--- src/rtl/prt_lb_arb_if.sv ---
// Signal bundle between the requesters, the prt_lb_arb arbiter and the local-bus mux.
// Latency: none; this bundle holds only wires.
// Backpressure: none here; the arbiter signals it on REQ_BUSY_OUT.
interface prt_lb_arb_if #(
   parameter int P_REQ = 2,
   parameter int P_ADR = 22,
   parameter int P_DAT = 32
);
   logic [P_REQ*P_ADR-1:0] REQ_ADR_IN;
   logic [P_REQ*P_DAT-1:0] REQ_DAT_IN;
   logic [P_REQ-1:0]       REQ_WR_IN;
   logic [P_REQ-1:0]       REQ_RD_IN;
   logic [P_REQ-1:0]       REQ_BUSY_OUT;
   logic [P_REQ-1:0]       REQ_ACK_OUT;
   logic [P_REQ-1:0]       REQ_VLD_OUT;
   logic [P_REQ-1:0]       REQ_TO_OUT;
   logic [P_DAT-1:0]       REQ_DAT_OUT;
   logic [P_ADR-1:0]       LB_ADR_OUT;
   logic [P_DAT-1:0]       LB_DIN_OUT;
   logic                   LB_WR_OUT;
   logic                   LB_RD_OUT;
   logic [P_DAT-1:0]       LB_DOUT_IN;
   logic                   LB_VLD_IN;

   // The arbiter side of the bundle.
   modport master (
      input  REQ_ADR_IN, REQ_DAT_IN, REQ_WR_IN, REQ_RD_IN, LB_DOUT_IN, LB_VLD_IN,
      output REQ_BUSY_OUT, REQ_ACK_OUT, REQ_VLD_OUT, REQ_TO_OUT, REQ_DAT_OUT,
             LB_ADR_OUT, LB_DIN_OUT, LB_WR_OUT, LB_RD_OUT
   );

   // The requesters and the local-bus mux, seen together.
   modport slave (
      output REQ_ADR_IN, REQ_DAT_IN, REQ_WR_IN, REQ_RD_IN, LB_DOUT_IN, LB_VLD_IN,
      input  REQ_BUSY_OUT, REQ_ACK_OUT, REQ_VLD_OUT, REQ_TO_OUT, REQ_DAT_OUT,
             LB_ADR_OUT, LB_DIN_OUT, LB_WR_OUT, LB_RD_OUT
   );
endinterface

--- src/rtl/prt_lb_arb.sv ---
// Round-robin arbiter that shares one local-bus master port between P_REQ single-strobe requesters.
// Latency: a strobe at cycle N puts the bus pulse and the ACK at N+2. Grants are at least 3 cycles apart.
// Backpressure: each requester has one slot. REQ_BUSY_OUT is high while the slot is held, and strobes seen while busy are dropped.
module prt_lb_arb #(
   parameter int P_REQ      = 2,
   parameter int P_ADR      = 22,
   parameter int P_DAT      = 32,
   parameter int P_VLD_MASK = 2,
   parameter int P_TIMEOUT  = 255
) (
   input  logic            CLK_IN,
   input  logic            RST_IN,
   prt_lb_arb_if.master    bus
);
   localparam int P_CW = $clog2(P_TIMEOUT + 1);
   localparam int P_GW = (P_REQ > 1) ? $clog2(P_REQ) : 1;
   localparam logic [P_CW-1:0]  L_MASK   = P_CW'(P_VLD_MASK);
   localparam logic [P_CW-1:0]  L_TMO    = P_CW'(P_TIMEOUT);
   localparam logic [P_DAT-1:0] L_TO_DAT = P_DAT'(32'hDEAD_DEAD);

   typedef enum logic [1:0] {IDLE, ISSUE, WAIT_RD, GAP} state_t;

   state_t           state;
   logic [P_REQ-1:0] busy;
   logic [P_REQ-1:0] slot_wr;
   logic [P_ADR-1:0] slot_adr [P_REQ];
   logic [P_DAT-1:0] slot_dat [P_REQ];
   logic [P_GW-1:0]  rr_ptr;
   logic [P_GW-1:0]  gnt;
   logic             gnt_wr;
   logic [P_GW-1:0]  gnt_c;
   logic             gnt_fnd;
   int               srch_idx;
   logic [P_CW-1:0]  to_cnt;
   logic [P_REQ-1:0] ack;
   logic [P_REQ-1:0] vld;
   logic [P_REQ-1:0] tmo;
   logic [P_DAT-1:0] rdat;
   logic [P_ADR-1:0] lb_adr;
   logic [P_DAT-1:0] lb_din;
   logic             lb_wr;
   logic             lb_rd;

   // Find the first pending slot after the round-robin pointer. The downward scan lets the nearest slot win.
   always_comb begin
      gnt_c    = rr_ptr;
      gnt_fnd  = 1'b0;
      srch_idx = 0;
      for (int i = P_REQ; i >= 1; i--) begin
         srch_idx = int'(rr_ptr) + i;
         if (srch_idx >= P_REQ) begin
            srch_idx = srch_idx - P_REQ;
         end
         if (busy[srch_idx]) begin
            gnt_c   = P_GW'(srch_idx);
            gnt_fnd = 1'b1;
         end
      end
   end

   // A slot takes a strobe only when it is free; a write beats a read. The slot is freed as its GAP cycle ends.
   always_ff @(posedge CLK_IN) begin
      if (RST_IN) begin
         busy    <= '0;
         slot_wr <= '0;
      end else begin
         for (int k = 0; k < P_REQ; k++) begin
            if (state == GAP && int'(gnt) == k) begin
               busy[k] <= 1'b0;
            end else if (!busy[k] && (bus.REQ_WR_IN[k] || bus.REQ_RD_IN[k])) begin
               busy[k]     <= 1'b1;
               slot_wr[k]  <= bus.REQ_WR_IN[k];
               slot_adr[k] <= bus.REQ_ADR_IN[k*P_ADR +: P_ADR];
               slot_dat[k] <= bus.REQ_DAT_IN[k*P_DAT +: P_DAT];
            end
         end
      end
   end

   // Sequencer. All bus and response outputs are registered. The GAP cycle forces the strobes low so the mux sees every rising edge.
   always_ff @(posedge CLK_IN) begin
      if (RST_IN) begin
         state  <= IDLE;
         rr_ptr <= P_GW'(P_REQ - 1);
         gnt    <= '0;
         gnt_wr <= 1'b0;
         to_cnt <= '0;
         ack    <= '0;
         vld    <= '0;
         tmo    <= '0;
         rdat   <= '0;
         lb_adr <= '0;
         lb_din <= '0;
         lb_wr  <= 1'b0;
         lb_rd  <= 1'b0;
      end else begin
         ack <= '0;
         vld <= '0;
         tmo <= '0;
         case (state)
            IDLE: begin
               if (gnt_fnd) begin
                  gnt    <= gnt_c;
                  rr_ptr <= gnt_c;
                  gnt_wr <= slot_wr[gnt_c];
                  lb_adr <= slot_adr[gnt_c];
                  lb_din <= slot_dat[gnt_c];
                  if (slot_wr[gnt_c]) begin
                     lb_wr      <= 1'b1;
                     ack[gnt_c] <= 1'b1;
                  end else begin
                     lb_rd <= 1'b1;
                  end
                  state <= ISSUE;
               end
            end
            ISSUE: begin
               lb_wr  <= 1'b0;
               lb_rd  <= 1'b0;
               to_cnt <= '0;
               state  <= gnt_wr ? GAP : WAIT_RD;
            end
            WAIT_RD: begin
               to_cnt <= to_cnt + 1'b1;
               // Ignore valid for the first few cycles: the mux may still be holding a stale valid registered earlier.
               if (to_cnt >= L_MASK && bus.LB_VLD_IN) begin
                  vld[gnt] <= 1'b1;
                  rdat     <= bus.LB_DOUT_IN;
                  state    <= GAP;
               end else if (to_cnt == L_TMO) begin
                  vld[gnt] <= 1'b1;
                  tmo[gnt] <= 1'b1;
                  rdat     <= L_TO_DAT;
                  state    <= GAP;
               end
            end
            GAP: begin
               state <= IDLE;
            end
            default: begin
               state <= IDLE;
            end
         endcase
      end
   end

   assign bus.REQ_BUSY_OUT = busy;
   assign bus.REQ_ACK_OUT  = ack;
   assign bus.REQ_VLD_OUT  = vld;
   assign bus.REQ_TO_OUT   = tmo;
   assign bus.REQ_DAT_OUT  = rdat;
   assign bus.LB_ADR_OUT   = lb_adr;
   assign bus.LB_DIN_OUT   = lb_din;
   assign bus.LB_WR_OUT    = lb_wr;
   assign bus.LB_RD_OUT    = lb_rd;
endmodule

--- src/flat_wrapper.sv ---
// flat-port wrapper written by rule: the top's interface ports become plain ports
module prt_lb_arb_flat 
#(
   parameter int P_REQ      = 2,
   parameter int P_ADR      = 22,
   parameter int P_DAT      = 32,
   parameter int P_VLD_MASK = 2,
   parameter int P_TIMEOUT  = 255
)
  (CLK_IN, RST_IN, bus_REQ_ADR_IN, bus_REQ_DAT_IN, bus_REQ_WR_IN, bus_REQ_RD_IN, bus_LB_DOUT_IN, bus_LB_VLD_IN, bus_REQ_BUSY_OUT, bus_REQ_ACK_OUT, bus_REQ_VLD_OUT, bus_REQ_TO_OUT, bus_REQ_DAT_OUT, bus_LB_ADR_OUT, bus_LB_DIN_OUT, bus_LB_WR_OUT, bus_LB_RD_OUT);
  prt_lb_arb_if #(.P_REQ(P_REQ), .P_ADR(P_ADR), .P_DAT(P_DAT)) bus_i ();
  input  logic CLK_IN;
  input  logic RST_IN;
  input wire logic [$bits(bus_i.REQ_ADR_IN)-1:0] bus_REQ_ADR_IN;
  input wire logic [$bits(bus_i.REQ_DAT_IN)-1:0] bus_REQ_DAT_IN;
  input wire logic [$bits(bus_i.REQ_WR_IN)-1:0] bus_REQ_WR_IN;
  input wire logic [$bits(bus_i.REQ_RD_IN)-1:0] bus_REQ_RD_IN;
  input wire logic [$bits(bus_i.LB_DOUT_IN)-1:0] bus_LB_DOUT_IN;
  input wire logic [$bits(bus_i.LB_VLD_IN)-1:0] bus_LB_VLD_IN;
  output wire logic [$bits(bus_i.REQ_BUSY_OUT)-1:0] bus_REQ_BUSY_OUT;
  output wire logic [$bits(bus_i.REQ_ACK_OUT)-1:0] bus_REQ_ACK_OUT;
  output wire logic [$bits(bus_i.REQ_VLD_OUT)-1:0] bus_REQ_VLD_OUT;
  output wire logic [$bits(bus_i.REQ_TO_OUT)-1:0] bus_REQ_TO_OUT;
  output wire logic [$bits(bus_i.REQ_DAT_OUT)-1:0] bus_REQ_DAT_OUT;
  output wire logic [$bits(bus_i.LB_ADR_OUT)-1:0] bus_LB_ADR_OUT;
  output wire logic [$bits(bus_i.LB_DIN_OUT)-1:0] bus_LB_DIN_OUT;
  output wire logic [$bits(bus_i.LB_WR_OUT)-1:0] bus_LB_WR_OUT;
  output wire logic [$bits(bus_i.LB_RD_OUT)-1:0] bus_LB_RD_OUT;
  assign bus_i.REQ_ADR_IN = bus_REQ_ADR_IN;
  assign bus_i.REQ_DAT_IN = bus_REQ_DAT_IN;
  assign bus_i.REQ_WR_IN = bus_REQ_WR_IN;
  assign bus_i.REQ_RD_IN = bus_REQ_RD_IN;
  assign bus_i.LB_DOUT_IN = bus_LB_DOUT_IN;
  assign bus_i.LB_VLD_IN = bus_LB_VLD_IN;
  assign bus_REQ_BUSY_OUT = bus_i.REQ_BUSY_OUT;
  assign bus_REQ_ACK_OUT = bus_i.REQ_ACK_OUT;
  assign bus_REQ_VLD_OUT = bus_i.REQ_VLD_OUT;
  assign bus_REQ_TO_OUT = bus_i.REQ_TO_OUT;
  assign bus_REQ_DAT_OUT = bus_i.REQ_DAT_OUT;
  assign bus_LB_ADR_OUT = bus_i.LB_ADR_OUT;
  assign bus_LB_DIN_OUT = bus_i.LB_DIN_OUT;
  assign bus_LB_WR_OUT = bus_i.LB_WR_OUT;
  assign bus_LB_RD_OUT = bus_i.LB_RD_OUT;
  prt_lb_arb #(.P_REQ(P_REQ), .P_ADR(P_ADR), .P_DAT(P_DAT), .P_VLD_MASK(P_VLD_MASK), .P_TIMEOUT(P_TIMEOUT)) u_core (.CLK_IN(CLK_IN), .RST_IN(RST_IN), .bus(bus_i));
endmodule
--- config.mk ---
export PLATFORM = ihp-sg13g2
export DESIGN_NAME = prt_lb_arb_flat
export DESIGN_NICKNAME = d
export VERILOG_FILES = /design/src/rtl/prt_lb_arb_if.sv /design/src/rtl/prt_lb_arb.sv /design/src/flat_wrapper.sv
export SDC_FILE = /design/constraint.sdc
export NUM_CORES = 1
export LEC_CHECK = 0
export ABC_AREA = 1
export BUFFER_PORTS_ARGS = -buffer_cell sg13g2_buf_2
export CORE_MARGIN = 25
export CORE_UTILIZATION = 40
export DETAILED_ROUTE_END_ITERATION = 8
export HOLD_SLACK_MARGIN = 0.15
export MAX_ROUTING_LAYER = Metal4
export PLACE_DENSITY = 0.66
export RECOVER_POWER = 100
export SYNTH_ARGS = -nofsm -noshare
export SYNTH_HDL_FRONTEND = slang
export SYNTH_SLANG_ARGS = --single-unit
--- constraint.sdc ---
create_clock -name CLK_IN -period 1.8 [get_ports CLK_IN]
set_input_delay 0.36 -clock CLK_IN [delete_from_list [all_inputs] [get_ports CLK_IN]]
set_output_delay 0.36 -clock CLK_IN [all_outputs]
set_load 0.03 [all_outputs]
==> results.sh, run 1 <==
export IMPL_drc=0
export IMPL_pin_count=243
export IMPL_cp_arrival_ns=1.69
export IMPL_clock_sinks=219
export IMPL_fmax_ghz=0.662
export IMPL_syn2layout_area_growth_pct=26.3
export IMPL_final_cell_mix="219 x dfrbpq_1, 219 x tiehi, 169 x buf_1"
export IMPL_setup_ws_ns=0.289
export IMPL_antenna_found_initial=0
export IMPL_die_x_um=259
export IMPL_grt_usage_pct=10.1
export IMPL_slew_violations=0
export IMPL_crit_fanout=8
export IMPL_p_per_area_mw_per_mm2=628
export IMPL_synthFlopType="dfrbpq_1"
export IMPL_via_per_inst=5.17
export IMPL_cts_resized=0
export IMPL_synthCells=818
export IMPL_rows=54
export IMPL_rsz0062_at_grt="false"
export IMPL_path_class="flip-flop to flip-flop"
export IMPL_design_power_total_mw=13.9
export IMPL_nWellTaps=0
export IMPL_cts_tree="done"
export IMPL_synth_simple_area_share_pct=9.60
export IMPL_cts_hold_buf=0
export IMPL_synth_compound_area_share_pct=11.6
export IMPL_endpoint_kind="flip-flop"
export IMPL_ys_types=29
export IMPL_clk_latency_ns=0.30
export IMPL_yosys_warnings=1
export IMPL_drive_gt1_share_pct=17.1
export IMPL_grt_pass1_wl_um=55500
export IMPL_hold_class="input pin to flip-flop"
export IMPL_gr_total_overflow=0
export IMPL_synth_seq_cells=219
export IMPL_cap_viol_max_count=0
export IMPL_gp_congestion=0.689
export IMPL_initialDrtViolationCount=256
export IMPL_yosysSeqAreaShare_pct=61.4
export IMPL_cp_required_ns=1.98
export IMPL_num_antenna_cells=0
export IMPL_ant_nets=0
export IMPL_io_buffers=242
export IMPL_period_share_pct=83.9
export IMPL_vias=6903
export IMPL_cts_root_buf="buf_8"
export IMPL_cts_buffer_depth=3
export IMPL_leakagePower_nw=1400
export IMPL_finalSetupTns_ns=0
export IMPL_hpwlAfterDp_um=30700
export IMPL_status="complete, no violations"
export IMPL_clkTransAtPathRegs_ns=0.03
export IMPL_h_tree_depth=2
export IMPL_synthXorXnorAreaFrac_pct=0
export IMPL_nNetsFinal=1484
export IMPL_fanout_violations=0
export IMPL_fin_skew_ns=0.00447
export IMPL_synth_comb_area_leader="compound AO/OA/AOI/OAI gates"
export IMPL_synth_area_per_cell_um2=21.4
export IMPL_syn_cell_area_mm2=0.0175
export IMPL_synthMuxAreaShare_pct=11.2
export IMPL_dieHeight_um=259
export IMPL_place_ws_ns=0.296
export IMPL_hold_viol=0
export IMPL_peakVddDrop_uv=22400
export IMPL_grt_pass1_vias=7716
export IMPL_coreArea_mm2=0.0425
export IMPL_tightest_slew_ns=0.312
export IMPL_relSlewSlack_pct=87.6
export IMPL_setup_viol=0
export IMPL_post_cts_setup_buffers=0
export IMPL_wl_per_cell_um=28.0
export IMPL_min_period_ns=1.51
export IMPL_start_kind="flip-flop"
export IMPL_start_util_pct=41.1
export IMPL_cts_buffers=33
export IMPL_grt_max_degree=9
export IMPL_drt_first_pass_iters=4
export IMPL_finalWirelength_um=37400
export IMPL_dieArea_mm2=0.0671
==> worst max-delay path, stage by stage (launching register included) <==
cell and delay [ns]:
dfrbpq_1 0.26, nand2_1 0.08, inv_1 0.11, a21oi_1 0.10
nand2_1 0.07, buf_1 0.28, buf_1 0.28, mux2_1 0.21
==> logic make-up after synthesis <==
logic type      Yosys count
mux                     108
flops                   219
buf+inv                  82
simple gates            191
compound gates          217
other cells               1
==> synth_stat cells, types with 5 or more instances <==
library cell	count	area share, %
nand2_2	17	1.1
buf_8	19	2.6
a21oi_1	125	6.5
inv_2	6	0.25
inv_1	18	0.56
nor3_1	5	0.26
o21ai_1	81	4.2
nor2_1	14	0.58
buf_4	11	0.91
buf_2	13	0.67
buf_1	9	0.37
a21oi_2	9	0.75
nor2_2	45	2.8
mux2_1	108	11
dfrbpq_1	219	61
nand2_1	95	3.9
==> flip-flops by register name (all words and copies together) (netlist names) <==
| register | flops |
|---|---|
| u_core.bus.REQ_TO_OUT | 2 |
| u_core.gnt | 1 |
| u_core.bus.LB_DIN_OUT | 32 |
| u_core.slot_dat | 64 |
| u_core.bus.REQ_BUSY_OUT | 2 |
| u_core.slot_adr | 44 |
| u_core.bus.REQ_ACK_OUT | 2 |
| u_core.slot_wr | 2 |
| u_core.bus.LB_ADR_OUT | 22 |
| u_core.state | 2 |
| u_core.bus.REQ_DAT_OUT | 32 |
| u_core.bus.LB_RD_OUT | 1 |
| u_core.bus.LB_WR_OUT | 1 |
| u_core.rr_ptr | 1 |
| u_core.bus.REQ_VLD_OUT | 2 |
| u_core.gnt_wr | 1 |
| u_core.to_cnt | 8 |
==> through the flow <==
step	util, %	area [um2]	std cells	hold slack (ns)
floorplan	-	19100	1036	0.278
global placement	49.3	21000	1302	0.280
detailed placement	49.3	21000	1302	0.283
CTS	52.7	22400	1336	0.220
global route	51.9	22100	1336	0.213
finish	51.9	22100	1336	0.245
==> metal layers <==
layer   vias to the layer above  wire length [um]  share of wire [%]  GRT usage, %
Metal1                     3785                 -                  -             -
Metal2                     3061             18600                 50          16.5
Metal3                       57             18300                 49          12.8
Metal4                        0               497                1.3        0.0847
Metal5                        -                 0                  0             -
==> area by class of cell <==
| class | count | area (um2) |
|---|---|---|
| fill | 2418 | 20500 |
| inverter | 28 | 192 |
| tie | 219 | 1590 |
| clock buffer | 34 | 1430 |
| multi-input combinational | 516 | 5520 |
| sequential | 219 | 10700 |
| timing repair buffer | 320 | 2600 |
==> worst paths after layout <==
check | start | endpoint | slack, ns | cells after the start
hold reg to reg | u_core.bus.LB_RD_OUT | u_core.bus.LB_RD_OUT | 0.29 | 2
setup reg to reg | u_core.state[0] | u_core.slot_adr[0][8] | 0.29 | 7
hold / removal | bus_LB_DOUT_IN[4] | u_core.bus.REQ_DAT_OUT[4] | 0.24 | 3
setup / recovery | u_core.state[0] | u_core.slot_adr[0][8] | 0.29 | 7
==> power breakdown <==
group | internal [mW] | switching [mW]
sequential | 7.71 | 0.333
clock | 2.53 | 1.38
combinational | 0.750 | 1.17
total | 11.0 | 2.88
Power figures use the tool's default switching activity.
==> inputs of run 2 (changes only) <==
- PLACE_DENSITY: 0.66 -> 0.69
- clock period: 1.8 -> 1.25 ns (I/O delays scaled with it)
==> run 2 against run 1 <==
Against the previous run: non-clock buffer count increased by 145; critical path type is now input pin to flip-flop; via count increased by 7.4%; largest power group unchanged; clock power increased by 44%; utilization increased by 6.1 points.
==> results.sh, run 2 (same netlist as run 1, synthesis figures left out) <==
export IMPL_fanout_violations=0
export IMPL_clock_sinks=219
export IMPL_placed_area_mm2=0.0215
export IMPL_post_route_util_pct=58.0
export IMPL_slowest_stage="dlygate4sd3_1"
export IMPL_hpwlAfterDp_um=30900
export IMPL_setup_viol=0
export IMPL_drc=0
export IMPL_cts_buffers=33
export IMPL_final_cell_mix="219 x tiehi, 217 x dfrbpq_1, 168 x buf_2"
export IMPL_regArea_mm2=0.0107
export IMPL_wl_per_cell_um=27.4
export IMPL_fill_cells=2191
export IMPL_layout_commonest_cell="tiehi"
export IMPL_largest_register="u_core.slot_dat"
export IMPL_start_kind="input pin"
export IMPL_cp_required_ns=1.43
export IMPL_grt_pass1_wl_um=60300
export IMPL_dieHeight_um=259
export IMPL_tightest_slew_ns=0.235
export IMPL_clkTransAtPathRegs_ns=0.03
export IMPL_ant_nets=0
export IMPL_p_per_area_mw_per_mm2=830
export IMPL_drive_gt1_share_pct=20.3
export IMPL_intPower_mw=16.2
export IMPL_dpl_cell_count=1322
export IMPL_sequentialPowerShare_pct=56.5
export IMPL_pin_count=243
export IMPL_r2r_setup_slack_ns=0.10
export IMPL_dieArea_mm2=0.0671
export IMPL_rows=54
export IMPL_cts_root_buf="buf_8"
export IMPL_cts_buffer_depth=3
export IMPL_clkPwrFrac_pct=27.4
export IMPL_grt_pass1_vias=8280
export IMPL_nNetsFinal=1629
export IMPL_hold_viol=0
export IMPL_status="complete, no violations"
export IMPL_slew_violations=0
export IMPL_post_route_cell_area_mm2=0.0247
export IMPL_finalSetupTns_ns=0
export IMPL_fin_cells=1481
export IMPL_vias=7416
export IMPL_via_per_inst=5.01
export IMPL_period_share_pct=96.6
export IMPL_leakagePower_nw=1310
export IMPL_h_tree_depth=2
export IMPL_grt_max_degree=9
export IMPL_critPathMaxStageDelay_ns=0.36
export IMPL_peakVddDrop_uv=46300
export IMPL_min_period_ns=1.21
export IMPL_r2r_cells=9
export IMPL_die_x_um=259
export IMPL_clk_latency_ns=0.30
export IMPL_cts_tree="done"
export IMPL_drt_first_pass_iters=4
export IMPL_rsz0062_at_grt="false"
export IMPL_gp_congestion=0.701
export IMPL_crit_end="u_core.slot_dat[0][0]"
export IMPL_finalWirelength_um=40500
export IMPL_hold_class="input pin to flip-flop"
export IMPL_start_util_pct=41.1
export IMPL_design_power_total_mw=20.5
export IMPL_num_antenna_cells=0
export IMPL_largest_reg_flops=64
export IMPL_endpoint_kind="flip-flop"
export IMPL_fmax_ghz=0.828
export IMPL_post_cts_setup_buffers=0
export IMPL_crit_fanout=5
export IMPL_swShare_pct=20.7
export IMPL_fin_skew_ns=0.00637
export IMPL_io_buffers=242
export IMPL_initialDrtViolationCount=377
export IMPL_pwr_share_comb_pct=16.0
export IMPL_antenna_found_initial=0
export IMPL_gr_total_overflow=0
export IMPL_switchingPower_mw=4.24
export IMPL_relSlewSlack_pct=90.6
export IMPL_cp_cell_sequence="dlygate4sd3_1 -> buf_2 -> inv_1 -> a21oi_1 -> nand2_2 -> buf_4 -> buf_1 -> mux2_1"
export IMPL_coreArea_mm2=0.0425
export IMPL_worstReg2RegEnd="u_core.to_cnt[7]"
export IMPL_cap_viol_max_count=0
export IMPL_cp_arrival_ns=1.38
export IMPL_r2r_start="u_core.state[0]"
export IMPL_nWellTaps=0
export IMPL_reg_top3="u_core.slot_dat: 64 flops, u_core.slot_adr: 44 flops"
export IMPL_multiInputGateArea_mm2=0.00561
export IMPL_crit_start="bus_REQ_WR_IN[0]"
export IMPL_syn2layout_area_growth_pct=41.1
export IMPL_grt_usage_pct=10.9
export IMPL_path_class="input pin to flip-flop"
==> run 2: power by group through the flow <==
stage | registers (mW) | logic [mW] | clock network (mW)
after floorplan | 11.9 | 1.69 | 0
after global placement | 11.6 | 3.09 | 0
after detailed placement | 11.7 | 3.14 | 0
after CTS | 11.6 | 3.40 | 5.72
after global routing | 11.7 | 3.63 | 5.95
final | 11.6 | 3.28 | 5.62
==> run 2: critical path: cells and delay by family <==
kind,cells,cell delay (ns)
buffers and inverters,5,0.75
muxes,1,0.20
AOI/OAI and AO/OA,1,0.11
and+or+nand+nor,1,0.08
==> run 2: routing by layer <==
layer | part of all wire (%) | up-vias | wire length, um | global-route usage [%]
Metal1 | - | 4071 | - | -
Metal2 | 52 | 3263 | 21200 | 18.9
Metal3 | 46 | 82 | 18800 | 13.1
Metal4 | 1.2 | 0 | 505 | 0
Metal5 | 0 | - | 0 | -
==> run 2: per-stage QoR <==
| stage | setup WS, ns | hold slack, ns |
|---|---|---|
| 2_1_floorplan | 0.248 | 0.278 |
| 3_3_place_gp | 0.0702 | 0.288 |
| 3_5_place_dp | -0.178 | 0.285 |
| 4_1_cts | 0.0199 | 0.150 |
| 5_1_grt | 0.00453 | 0.137 |
| 6_report | 0.0429 | 0.170 |
==> run 2: layout make-up <==
type,count,area share (%)
inverter,28,0.758
sequential,219,43.5
multi-input combinational,516,22.7
clock buffer,34,5.81
timing repair buffer,465,20.7
tie,219,6.45
==> run 2: repair_timing <==
item,4_1_cts,5_1_grt
hold buffers,119,6
gates cloned,0,0
hold endpoints to repair,119,6
endpoints found under the setup margin,8,31
resized for setup,4,8
pin swaps,0,0
==> run 2: worst min-delay path by stage <==
| stage | startpoint | to | slack (ns) | depth (start not counted) |
|---|---|---|---|---|
| after floorplan | u_core.gnt_wr | u_core.gnt_wr | 0.28 | 2 |
| after detailed placement | u_core.bus.LB_RD_OUT | u_core.bus.LB_RD_OUT | 0.28 | 2 |
| after CTS | bus_LB_DOUT_IN[0] | u_core.bus.REQ_DAT_OUT[0] | 0.15 | 3 |
| after global routing | bus_LB_DOUT_IN[21] | u_core.bus.REQ_DAT_OUT[21] | 0.14 | 3 |
| after global placement | u_core.bus.REQ_DAT_OUT[4] | u_core.bus.REQ_DAT_OUT[4] | 0.29 | 2 |
| final | bus_REQ_DAT_IN[49] | u_core.slot_dat[1][17] | 0.17 | 2 |
==> inputs of run 3 (changes only) <==
- ABC_AREA: 1 -> unset
- PLACE_DENSITY: 0.69 -> 0.68
==> run 3 against run 2 <==
Against the previous run: worst setup slack improved by 0.011 ns; die area increased by 6.0%; combinational power decreased by 7.6%; sequential share of layout area decreased by 3.5 points; hold slack got worse by 0.0073 ns; routed wire length increased by 11%; critical path type unchanged; utilization increased by 0.58 points; via count increased by 16%; largest cell class unchanged.
==> results.sh, run 3 <==
export IMPL_slew_violations=0
export IMPL_tightest_slew_ns=0.230
export IMPL_grt_max_degree=9
export IMPL_synthCells=958
export IMPL_vias=8630
export IMPL_hold_class="input pin to flip-flop"
export IMPL_io_buffers=242
export IMPL_grt_usage_pct=11.2
export IMPL_cp_cell_sequence="dlygate4sd3_1 -> buf_2 -> nand3b_1 -> a21o_2 -> buf_1 -> nor2_1 -> nor3_2"
export IMPL_grt_pass1_vias=9406
export IMPL_largest_reg_flops=64
export IMPL_min_period_ns=1.20
export IMPL_cts_root_buf="buf_8"
export IMPL_rsz0062_at_grt="true"
export IMPL_syn2layout_area_growth_pct=42.5
export IMPL_dieHeight_um=267
export IMPL_cts_buffers=33
export IMPL_yosysSeqAreaShare_pct=57.1
export IMPL_fmax_ghz=0.836
export IMPL_gp_congestion=0.702
export IMPL_grt_pass1_wl_um=67800
export IMPL_worst_path_buf_inv=3
export IMPL_via_per_inst=5.20
export IMPL_nNetsFinal=1808
export IMPL_endpoint_kind="flip-flop"
export IMPL_fanout_violations=0
export IMPL_cap_viol_max_count=0
export IMPL_final_cell_mix="219 x tiehi, 218 x dfrbpq_1, 195 x buf_1"
export IMPL_p_per_area_mw_per_mm2=739
export IMPL_post_route_cell_area_mm2=0.0268
export IMPL_synth_area_per_cell_um2=19.6
export IMPL_syn_cell_area_mm2=0.0188
export IMPL_hold_viol=0
export IMPL_cts_buffer_depth=3
export IMPL_synth_area_top_cells="dfrbpq_1 57%, mux2_1 11%, nor3_1 5.8%"
export IMPL_synth_cells_most_frequent="219 x dfrbpq_1, 121 x nor3_1, 110 x mux2_1"
export IMPL_slowest_stage="dlygate4sd3_1"
export IMPL_relSlewSlack_pct=90.8
export IMPL_design_power_total_mw=19.8
export IMPL_reg_top3="u_core.slot_dat: 64 flops, u_core.slot_adr: 44 flops"
export IMPL_wl_per_cell_um=27.0
export IMPL_status="complete, no violations"
export IMPL_synthFlopType="dfrbpq_1"
export IMPL_clkTransAtPathRegs_ns=0.03
export IMPL_path_class="input pin to flip-flop"
export IMPL_clk_latency_ns=0.31
export IMPL_hpwlAfterDp_um=34700
export IMPL_num_antenna_cells=0
export IMPL_synth_seq_cells=219
export IMPL_placed_area_mm2=0.0233
export IMPL_yosys_warnings=1
export IMPL_clock_sinks=219
export IMPL_peakVddDrop_uv=16000
export IMPL_cp_arrival_ns=1.37
export IMPL_setup_viol=0
export IMPL_fin_cells=1660
export IMPL_layout_commonest_cell="tiehi"
export IMPL_period_share_pct=95.7
export IMPL_fill_cells=2335
export IMPL_critPathMaxStageDelay_ns=0.36
export IMPL_yosysMostFrequentCell="dfrbpq_1"
export IMPL_antenna_found_initial=0
export IMPL_coreArea_mm2=0.0457
export IMPL_h_tree_depth=2
export IMPL_cp_required_ns=1.42
export IMPL_crit_fanout=8
export IMPL_leakagePower_nw=1400
export IMPL_die_x_um=267
export IMPL_drc=0
export IMPL_dieArea_mm2=0.0711
export IMPL_drt_first_pass_iters=4
export IMPL_nWellTaps=0
export IMPL_start_kind="input pin"
export IMPL_initialDrtViolationCount=413
export IMPL_finalWirelength_um=44800
export IMPL_yosysTopAreaCellShare_pct=57.1
export IMPL_drive_gt1_share_pct=17.7
export IMPL_cts_tree="done"
export IMPL_path_delay_family="buffers and inverters"
export IMPL_fin_skew_ns=0.00999
export IMPL_synth_top_cell_by_area="dfrbpq_1"
export IMPL_gr_total_overflow=0
export IMPL_ant_nets=0
export IMPL_dpl_cell_count=1489
export IMPL_rows=56
export IMPL_start_util_pct=41.1
export IMPL_pin_count=243
export IMPL_largest_register="u_core.slot_dat"
export IMPL_ys_types=31
export IMPL_whs_ns=0.162
[run 3: metrics by stage]
step                setup TNS, ns  util, %  setup WS (ns)
global placement                0     50.9        0.00943
global route               -0.114     58.6        -0.0177
detailed placement        -0.0199     50.9       -0.00846
CTS                             0     58.8         0.0107
floorplan                       0        -          0.110
finish                          0     58.6         0.0541
[run 3: worst min-delay path: cells and delay by family]
family                 cells  cell delay, ns
AND/OR/NAND/NOR            2            0.12
buffers and inverters      1            0.06
[run 3: path summary, 6_finish.rpt]
| check | start | to | slack (ns) | depth (start not counted) |
|---|---|---|---|---|
| setup / recovery | bus_LB_VLD_IN | u_core.bus.REQ_DAT_OUT[19] | 0.05 | 7 |
| hold / removal | bus_LB_DOUT_IN[0] | u_core.bus.REQ_DAT_OUT[0] | 0.16 | 3 |
| setup reg to reg | u_core.state[1] | u_core.slot_dat[0][0] | 0.07 | 6 |
| hold reg to reg | u_core.bus.LB_WR_OUT | u_core.bus.LB_WR_OUT | 0.29 | 2 |
[run 3: cells by family (layout without fill, tap and decap cells)]
kind of cell	count (synthesis)	after routing	share of synthesized area, %
DFF	219	219	57.1
xor gates and xnor gates	1	1	0.0773
and+or+nand+nor	389	389	20.7
AOI/OAI and AO/OA	95	95	4.70
muxes	110	110	10.6
other	1	219	0.0386
buffers and inverters	143	627	6.73
[run 3: final cells by class]
type	instances	area, um2	share of cell area (%)
inverter	59	321	1.20
timing repair buffer	534	5880	22.0
tie	219	1590	5.94
clock buffer	34	1430	5.35
multi-input combinational	595	6820	25.5
sequential	219	10700	40.1
[run 3: routing by layer]
layer,up-vias,routed length [um],track usage (%)
Metal1,4637,-,-
Metal2,3924,23100,19.0
Metal3,69,21400,13.9
Metal4,0,390,0
Metal5,-,0,-
[run 3: power by group]
group / total, mW / internal (mW) / switching (mW)
logic: 3.03 / 1.52 / 1.51
registers: 11.1 / 10.8 / 0.368
clock network: 5.63 / 3.64 / 1.99
[run 3: what timing repair did]
item	4_1_cts	5_1_grt
hold buffers	131	0
endpoints found under the setup margin	13	106
pin swaps	1	4
setup buffers	0	6
endpoints found under the hold margin	131	0
gates resized for setup	3	19
